==> config.mk <==
export PLATFORM = asap7
export DESIGN_NAME = decode_stage_hz
export DESIGN_NICKNAME = d
export VERILOG_FILES = /design/src/rtl/decode_stage_hz.sv
export SDC_FILE = /design/constraint.sdc
export NUM_CORES = 2
export LEC_CHECK = 0
export BUFFER_PORTS_ARGS = -buffer_cell BUFx2_ASAP7_75t_R
export CAP_MARGIN = 0
export CORE_MARGIN = 1
export CORE_UTILIZATION = 39
export CORNER = BC
export CTS_CLUSTER_DIAMETER = 25
export DETAILED_ROUTE_END_ITERATION = 10
export GPL_ROUTABILITY_DRIVEN = 0
export HOLD_SLACK_MARGIN = 8.0
export SLEW_MARGIN = 20
export SYNTH_ARGS = -nofsm -noshare
export SYNTH_HDL_FRONTEND = slang
export SYNTH_SLANG_ARGS = --single-unit
==> constraint.sdc <==
# times in ps, capacitances in fF
create_clock -name clk -period 250 [get_ports clk]
set_clock_uncertainty 20 [all_clocks]
set_input_delay 50 -clock clk [delete_from_list [all_inputs] [get_ports clk]]
set_output_delay 50 -clock clk [all_outputs]
set_load 3 [all_outputs]
==> src/rtl/decode_stage_hz.sv <==
// Purpose: MIPS-subset ID stage (regfile, control decode, sign-extend, ID/EX register) with load-use stall.
// Latency: one cycle from IF/ID to ID/EX; regfile reads are combinational with optional WB bypass.
// Backpressure: stall asks fetch to hold PC and IF/ID while a bubble is pushed into EX; flush overrides it.
module decode_stage_hz #(
   parameter int DATA_W     = 32,
   parameter int REG_ADDR_W = 5,
   parameter int PC_W       = 32,
   parameter bit ZERO_REG   = 1'b1,
   parameter bit BYPASS_EN  = 1'b1
) (
   input  logic                  clk,
   input  logic                  rst,
   input  logic                  wb_reg_write,
   input  logic [REG_ADDR_W-1:0] wb_write_reg_location,
   input  logic [DATA_W-1:0]     mem_wb_write_data,
   input  logic [31:0]           if_id_instr,
   input  logic [PC_W-1:0]       if_id_npc,
   input  logic                  if_id_valid,
   input  logic                  flush,
   output logic                  stall,
   output logic                  id_ex_valid,
   output logic [1:0]            id_ex_wb,
   output logic [2:0]            id_ex_mem,
   output logic [3:0]            id_ex_execute,
   output logic [PC_W-1:0]       id_ex_npc,
   output logic [DATA_W-1:0]     id_ex_read_data_1,
   output logic [DATA_W-1:0]     id_ex_read_data_2,
   output logic [DATA_W-1:0]     id_ex_sign_ext,
   output logic [REG_ADDR_W-1:0] id_ex_instr_bits_25_21,
   output logic [REG_ADDR_W-1:0] id_ex_instr_bits_20_16,
   output logic [REG_ADDR_W-1:0] id_ex_instr_bits_15_11
);

   localparam int NREGS = 2 ** REG_ADDR_W;

   localparam logic [5:0] OP_RTYPE = 6'h00;
   localparam logic [5:0] OP_LW    = 6'h23;
   localparam logic [5:0] OP_SW    = 6'h2B;
   localparam logic [5:0] OP_BEQ   = 6'h04;
   localparam logic [5:0] OP_ADDI  = 6'h08;

   // Control bundle as it travels to EX/MEM/WB.
   typedef struct packed {
      logic [1:0] wb;   // {regwrite, memtoreg}
      logic [2:0] mem;  // {branch, memread, memwrite}
      logic [3:0] ex;   // {regdst, aluop[1:0], alusrc}
   } ctrl_t;

   // ------------------------------------------------------------------
   // Instruction field extraction
   // ------------------------------------------------------------------
   logic [5:0]            w_opcode;
   logic [REG_ADDR_W-1:0] w_rs_idx;
   logic [REG_ADDR_W-1:0] w_rt_idx;
   logic [REG_ADDR_W-1:0] w_rd_idx;
   logic [DATA_W-1:0]     w_sign_ext;

   assign w_opcode   = if_id_instr[31:26];
   assign w_rs_idx   = REG_ADDR_W'(if_id_instr[25:21]);
   assign w_rt_idx   = REG_ADDR_W'(if_id_instr[20:16]);
   assign w_rd_idx   = REG_ADDR_W'(if_id_instr[15:11]);
   // Signed cast replicates instr[15] into every bit above 15.
   assign w_sign_ext = DATA_W'($signed(if_id_instr[15:0]));

   // ------------------------------------------------------------------
   // Register file
   // ------------------------------------------------------------------
   logic [DATA_W-1:0] r_rf [NREGS];
   logic              w_rf_we;

   // Register 0 is hard-wired when ZERO_REG is set, so its writes are dropped.
   assign w_rf_we = wb_reg_write &&
                    (!ZERO_REG || (wb_write_reg_location != '0));

   // Writeback port; reset clears every entry so stale state never survives a reset.
   always_ff @(posedge clk or negedge rst) begin
      if (!rst) begin
         for (int i = 0; i < NREGS; i++) begin
            r_rf[i] <= '0;
         end
      end else if (w_rf_we) begin
         r_rf[wb_write_reg_location] <= mem_wb_write_data;
      end
   end

   logic [DATA_W-1:0] w_rd1;
   logic [DATA_W-1:0] w_rd2;
   logic              w_fwd_rs;
   logic              w_fwd_rt;

   // Writeback forwarding: the value being written this cycle is visible to ID now.
   assign w_fwd_rs = BYPASS_EN && wb_reg_write &&
                     (wb_write_reg_location == w_rs_idx) &&
                     (!ZERO_REG || (w_rs_idx != '0));
   assign w_fwd_rt = BYPASS_EN && wb_reg_write &&
                     (wb_write_reg_location == w_rt_idx) &&
                     (!ZERO_REG || (w_rt_idx != '0));

   // Combinational read ports with bypass and hard-wired zero register.
   always_comb begin
      w_rd1 = r_rf[w_rs_idx];
      w_rd2 = r_rf[w_rt_idx];
      if (w_fwd_rs) begin
         w_rd1 = mem_wb_write_data;
      end
      if (w_fwd_rt) begin
         w_rd2 = mem_wb_write_data;
      end
      if (ZERO_REG && (w_rs_idx == '0)) begin
         w_rd1 = '0;
      end
      if (ZERO_REG && (w_rt_idx == '0)) begin
         w_rd2 = '0;
      end
   end

   // ------------------------------------------------------------------
   // Control decode
   // ------------------------------------------------------------------
   ctrl_t w_ctrl;
   logic  w_uses_rt;

   // Opcode to control bundle; unknown opcodes decode as a NOP but stay valid.
   always_comb begin
      w_ctrl    = '0;
      w_uses_rt = 1'b0;
      case (w_opcode)
         OP_RTYPE: begin
            w_ctrl.ex  = 4'b1100;
            w_ctrl.mem = 3'b000;
            w_ctrl.wb  = 2'b10;
            w_uses_rt  = 1'b1;
         end
         OP_LW: begin
            w_ctrl.ex  = 4'b0001;
            w_ctrl.mem = 3'b010;
            w_ctrl.wb  = 2'b11;
         end
         OP_SW: begin
            w_ctrl.ex  = 4'b0001;
            w_ctrl.mem = 3'b001;
            w_ctrl.wb  = 2'b00;
            w_uses_rt  = 1'b1;
         end
         OP_BEQ: begin
            w_ctrl.ex  = 4'b0010;
            w_ctrl.mem = 3'b100;
            w_ctrl.wb  = 2'b00;
            w_uses_rt  = 1'b1;
         end
         OP_ADDI: begin
            w_ctrl.ex  = 4'b0001;
            w_ctrl.mem = 3'b000;
            w_ctrl.wb  = 2'b10;
         end
         default: begin
            w_ctrl    = '0;
            w_uses_rt = 1'b0;
         end
      endcase
   end

   // ------------------------------------------------------------------
   // Load-use hazard detection
   // ------------------------------------------------------------------
   logic                  r_valid;
   ctrl_t                 r_ctrl;
   logic [PC_W-1:0]       r_npc;
   logic [DATA_W-1:0]     r_rd1;
   logic [DATA_W-1:0]     r_rd2;
   logic [DATA_W-1:0]     r_sign_ext;
   logic [REG_ADDR_W-1:0] r_rs_idx;
   logic [REG_ADDR_W-1:0] r_rt_idx;
   logic [REG_ADDR_W-1:0] r_rd_idx;

   logic w_hz;
   logic w_bubble;

   // A load in EX whose destination feeds the ID instruction; register 0 is not exempt
   // because a load to $0 is rare enough that the extra bubble is harmless.
   assign w_hz = r_valid && r_ctrl.mem[1] && if_id_valid &&
                 ((r_rt_idx == w_rs_idx) ||
                  (w_uses_rt && (r_rt_idx == w_rt_idx)));

   // Flush wins over stall: the squashed instruction must not hold fetch.
   assign stall    = w_hz && !flush;
   assign w_bubble = flush || w_hz || !if_id_valid;

   // ------------------------------------------------------------------
   // ID/EX pipeline register
   // ------------------------------------------------------------------
   // Loads every edge; a bubble only clears valid and controls, data fields are don't-care in EX.
   always_ff @(posedge clk or negedge rst) begin
      if (!rst) begin
         r_valid    <= 1'b0;
         r_ctrl     <= '0;
         r_npc      <= '0;
         r_rd1      <= '0;
         r_rd2      <= '0;
         r_sign_ext <= '0;
         r_rs_idx   <= '0;
         r_rt_idx   <= '0;
         r_rd_idx   <= '0;
      end else begin
         r_valid    <= !w_bubble;
         r_ctrl     <= w_bubble ? ctrl_t'('0) : w_ctrl;
         r_npc      <= if_id_npc;
         r_rd1      <= w_rd1;
         r_rd2      <= w_rd2;
         r_sign_ext <= w_sign_ext;
         r_rs_idx   <= w_rs_idx;
         r_rt_idx   <= w_rt_idx;
         r_rd_idx   <= w_rd_idx;
      end
   end

   assign id_ex_valid            = r_valid;
   assign id_ex_wb               = r_ctrl.wb;
   assign id_ex_mem              = r_ctrl.mem;
   assign id_ex_execute          = r_ctrl.ex;
   assign id_ex_npc              = r_npc;
   assign id_ex_read_data_1      = r_rd1;
   assign id_ex_read_data_2      = r_rd2;
   assign id_ex_sign_ext         = r_sign_ext;
   assign id_ex_instr_bits_25_21 = r_rs_idx;
   assign id_ex_instr_bits_20_16 = r_rt_idx;
   assign id_ex_instr_bits_15_11 = r_rd_idx;

endmodule

==> reports/qor.yml <==
boundaryPins: 260
cp-start-kind: "register"
hold_path_startpoint: "if_id_valid"
arrival_ps: 270
netlist-cell-type-count: 43
final_common_cell: "AO21x1"
fmax_mhz: 2940
worstHoldPathCells: 7
grt_overflow_total: 0
grt_max_degree: 51
dr.first_iter.drc_count: 2783
drc: 0
timing.rr.start: "id_ex_instr_bits_20_16[2]$_DFF_PN0_"
worst_pin_slew_ps: 186
grt_pass1_vias: 69800
p_per_area_nw_per_um2: 20300
hold_violations: 0
path_class: "reg2out"
antenna_cells: 0
fillCellCount: 12400
clockRootBuffer: "BUFx16f"
r2r_end: "id_ex_execute[1]$_DFF_PN0_"
area_growth_pct: 20.1
ys_ff_latch: 1121
final_layout_size_suffix_gt1_frac: 0.307
die_h_um: 52.1
worstHoldEndpoint: "id_ex_valid$_DFF_PN0_"
leakagePower_nw: 631
r2r_setup_slack_ps: 3
setup_viol: 3
core.rowCount: 185
avgSynthCellArea_um2: 0.132
synthCells: 7384
die-area_um2: 2710
setup_ws_ps: -89.9
die_w_um: 52.1
grt_setup_unrepaired: "yes"
clkTransAtPathRegs_ps: 19
clockBufferDepth: 3
synth_ff_type: "DFFASRHQNx1"
ir_drop_mv: 7.60
layout_common_cells: "AO21x1, DFFASRHQNx1, TIEHIx1"
fin_tns_setup_ps: -112
finalMaxSlewViolations: 0
slowest_delay_ps: 52
slew_headroom: 0.419
numCtsBuffers: 66
violations: "negative setup slack"
post-route-period-util: 1.36
yosysWarnings: 1
status: "complete, but fails checks"
worstPathMaxFanout: 2
place_hpwl_mm: 24.8
grt.total_usage: 0.152
timing.hold.ws_ps: 22.3
required_ps: 180
drt_first_pass_iters: 4
synth_top_area_frac: 0.435
syn_area_um2: 977
htree_levels: 3
routedWlPerCell_um: 3.57
cts_tree: "built"
cp_slowest_cell: "DFFASRHQNx1"
hold_path_class: "in2reg"
start_util: 0.391
vias: 83800
yosysSeqAreaShare: 0.435
path_cells: "BUFx3, AO22x1, AO221x1, NOR3x1, OA211x2, AND3x4, BUFx6f"
r2r_cells: 8
maxCapViolations: 0
grt_pass1_wl_mm: 48.8
worst_setup_path_end_kind: "primary output"
viasPerCell: 8.42
wirelength_mm: 35.5
insertion_delay_ps: 81
finalCriticalPeriod_ps: 340
ant_nets: 0
coreArea_um2: 2500
num-nets-final: 9540
netlist_top_cells_area: "DFFASRHQNx1, AO21x1, NOR2x1"
port-buffer-count: 259
synthArstFlopShare: 1.00
clock_sinks: 1121
yosys.area.top_type: "DFFASRHQNx1"
worst max-delay path: cells and delay by family, from the launching register on:
| kind | cells | cell delay [ps] |
|---|---|---|
| buffers and inverters | 2 | 31 |
| flip-flops | 1 | 52 |
| AND/OR/NAND/NOR | 2 | 35 |
| AO/OA/AOI/OAI | 3 | 69 |
report_power, final:
| part | leakage, nW | switching (mW) | internal [mW] |
|---|---|---|---|
| logic | 460 | 3.24 | 4.01 |
| clock network | 35.5 | 2.68 | 3.98 |
| registers | 136 | 1.73 | 8.22 |
metal layers:
| metal | vias up | wire (um) | global-route usage |
|---|---|---|---|
| M1 | 27800 | - | - |
| M2 | 47500 | 11800 | 0.355 |
| M3 | 7772 | 17000 | 0.307 |
| M4 | 702 | 5560 | 0.0488 |
| M5 | 20 | 1190 | 0.0336 |
| M6 | 6 | 19 | 0.000204 |
| M7 | - | 12 | 0.000264 |
cell type report:
type                            count  area (um2)  area share
Clock inverter                     25        2.60     0.00221
Clock buffer                       94        33.0      0.0281
Sequential cell                  1121         425       0.362
Timing Repair Buffer             1589         152       0.130
Tap cell                          463        13.5      0.0115
Multi-Input combinational cell   4889         470       0.400
Inverter                          643        28.5      0.0243
Tie cell                         1121        49.0      0.0418
Timing Repair inverter              3       0.175    0.000149
cell usage after synthesis, drive strengths merged, types with 7 or more instances:
master,instances
DFFASRHQN,1121
XNOR2,7
BUF,730
AO32,34
OR4,48
AND5,17
NAND2,708
NOR2,1062
OR3,169
OR2,44
AND3,59
OAI21,40
AO21,1354
AO221,72
INV,643
AO22,43
OA21,177
AOI211,24
OA33,8
AND2,268
AND4,8
AO33,21
OA211,633
AOI22,60
cells by family (layout without fill, tap and decap cells):
logic type	after synthesis	count (layout)	share of synthesized area
xor gates and xnor gates	12	12	0.00197
other	1	1121	0.0000448
and+or+nand+nor	2389	2389	0.216
DFF	1121	1121	0.435
AOI/OAI and AO/OA	2488	2488	0.262
buffers and inverters	1373	2354	0.0854
repair_timing:
item                       4_1_cts  5_1_grt
gates cloned                     2        1
setup endpoints to repair       40       26
gates resized for setup         75        4
hold buffers                   525        0
hold endpoints to repair      1452        0
setup buffers                    1        1
pin swaps                        4        0
sequential cells by signal, summed over array words and instances (netlist names):
signal	count
id_ex_execute	3
id_ex_instr_bits_15_11	5
id_ex_instr_bits_20_16	5
id_ex_instr_bits_25_21	5
id_ex_mem	1
id_ex_npc	32
id_ex_read_data_1	32
id_ex_read_data_2	32
id_ex_sign_ext	11
id_ex_valid	1
id_ex_wb	2
r_rf	992
worst max path at each step:
stage                                       to  cells after the start  slack (ps)                           startpoint
6_report                                 stall                      7         -90  id_ex_instr_bits_20_16[2]$_DFF_PN0_
5_1_grt                                  stall                      7         -98  id_ex_instr_bits_20_16[2]$_DFF_PN0_
4_1_cts                                  stall                      7        -100  id_ex_instr_bits_20_16[2]$_DFF_PN0_
3_5_place_dp   id_ex_read_data_2[10]$_DFF_PN0_                      8         -43                      if_id_instr[16]
3_3_place_gp   id_ex_read_data_2[10]$_DFF_PN0_                      9         -44                      if_id_instr[16]
2_1_floorplan                            stall                      7          -2                      if_id_instr[23]
per-stage QoR:
stage	power (mW)	utilization	worst slack (ps)	instance area [um2]	std cells
after detailed placement	16.9	0.439	-42.9	1100	9299
after CTS	23.7	0.470	-99.9	1170	9946
after floorplan	15.5	-	-2.48	1030	8504
after global placement	16.9	0.439	-44.3	1100	9299
final	23.9	0.470	-89.9	1170	9948
after global routing	24.4	0.470	-98.4	1170	9948
Power figures use the tool's default switching activity.
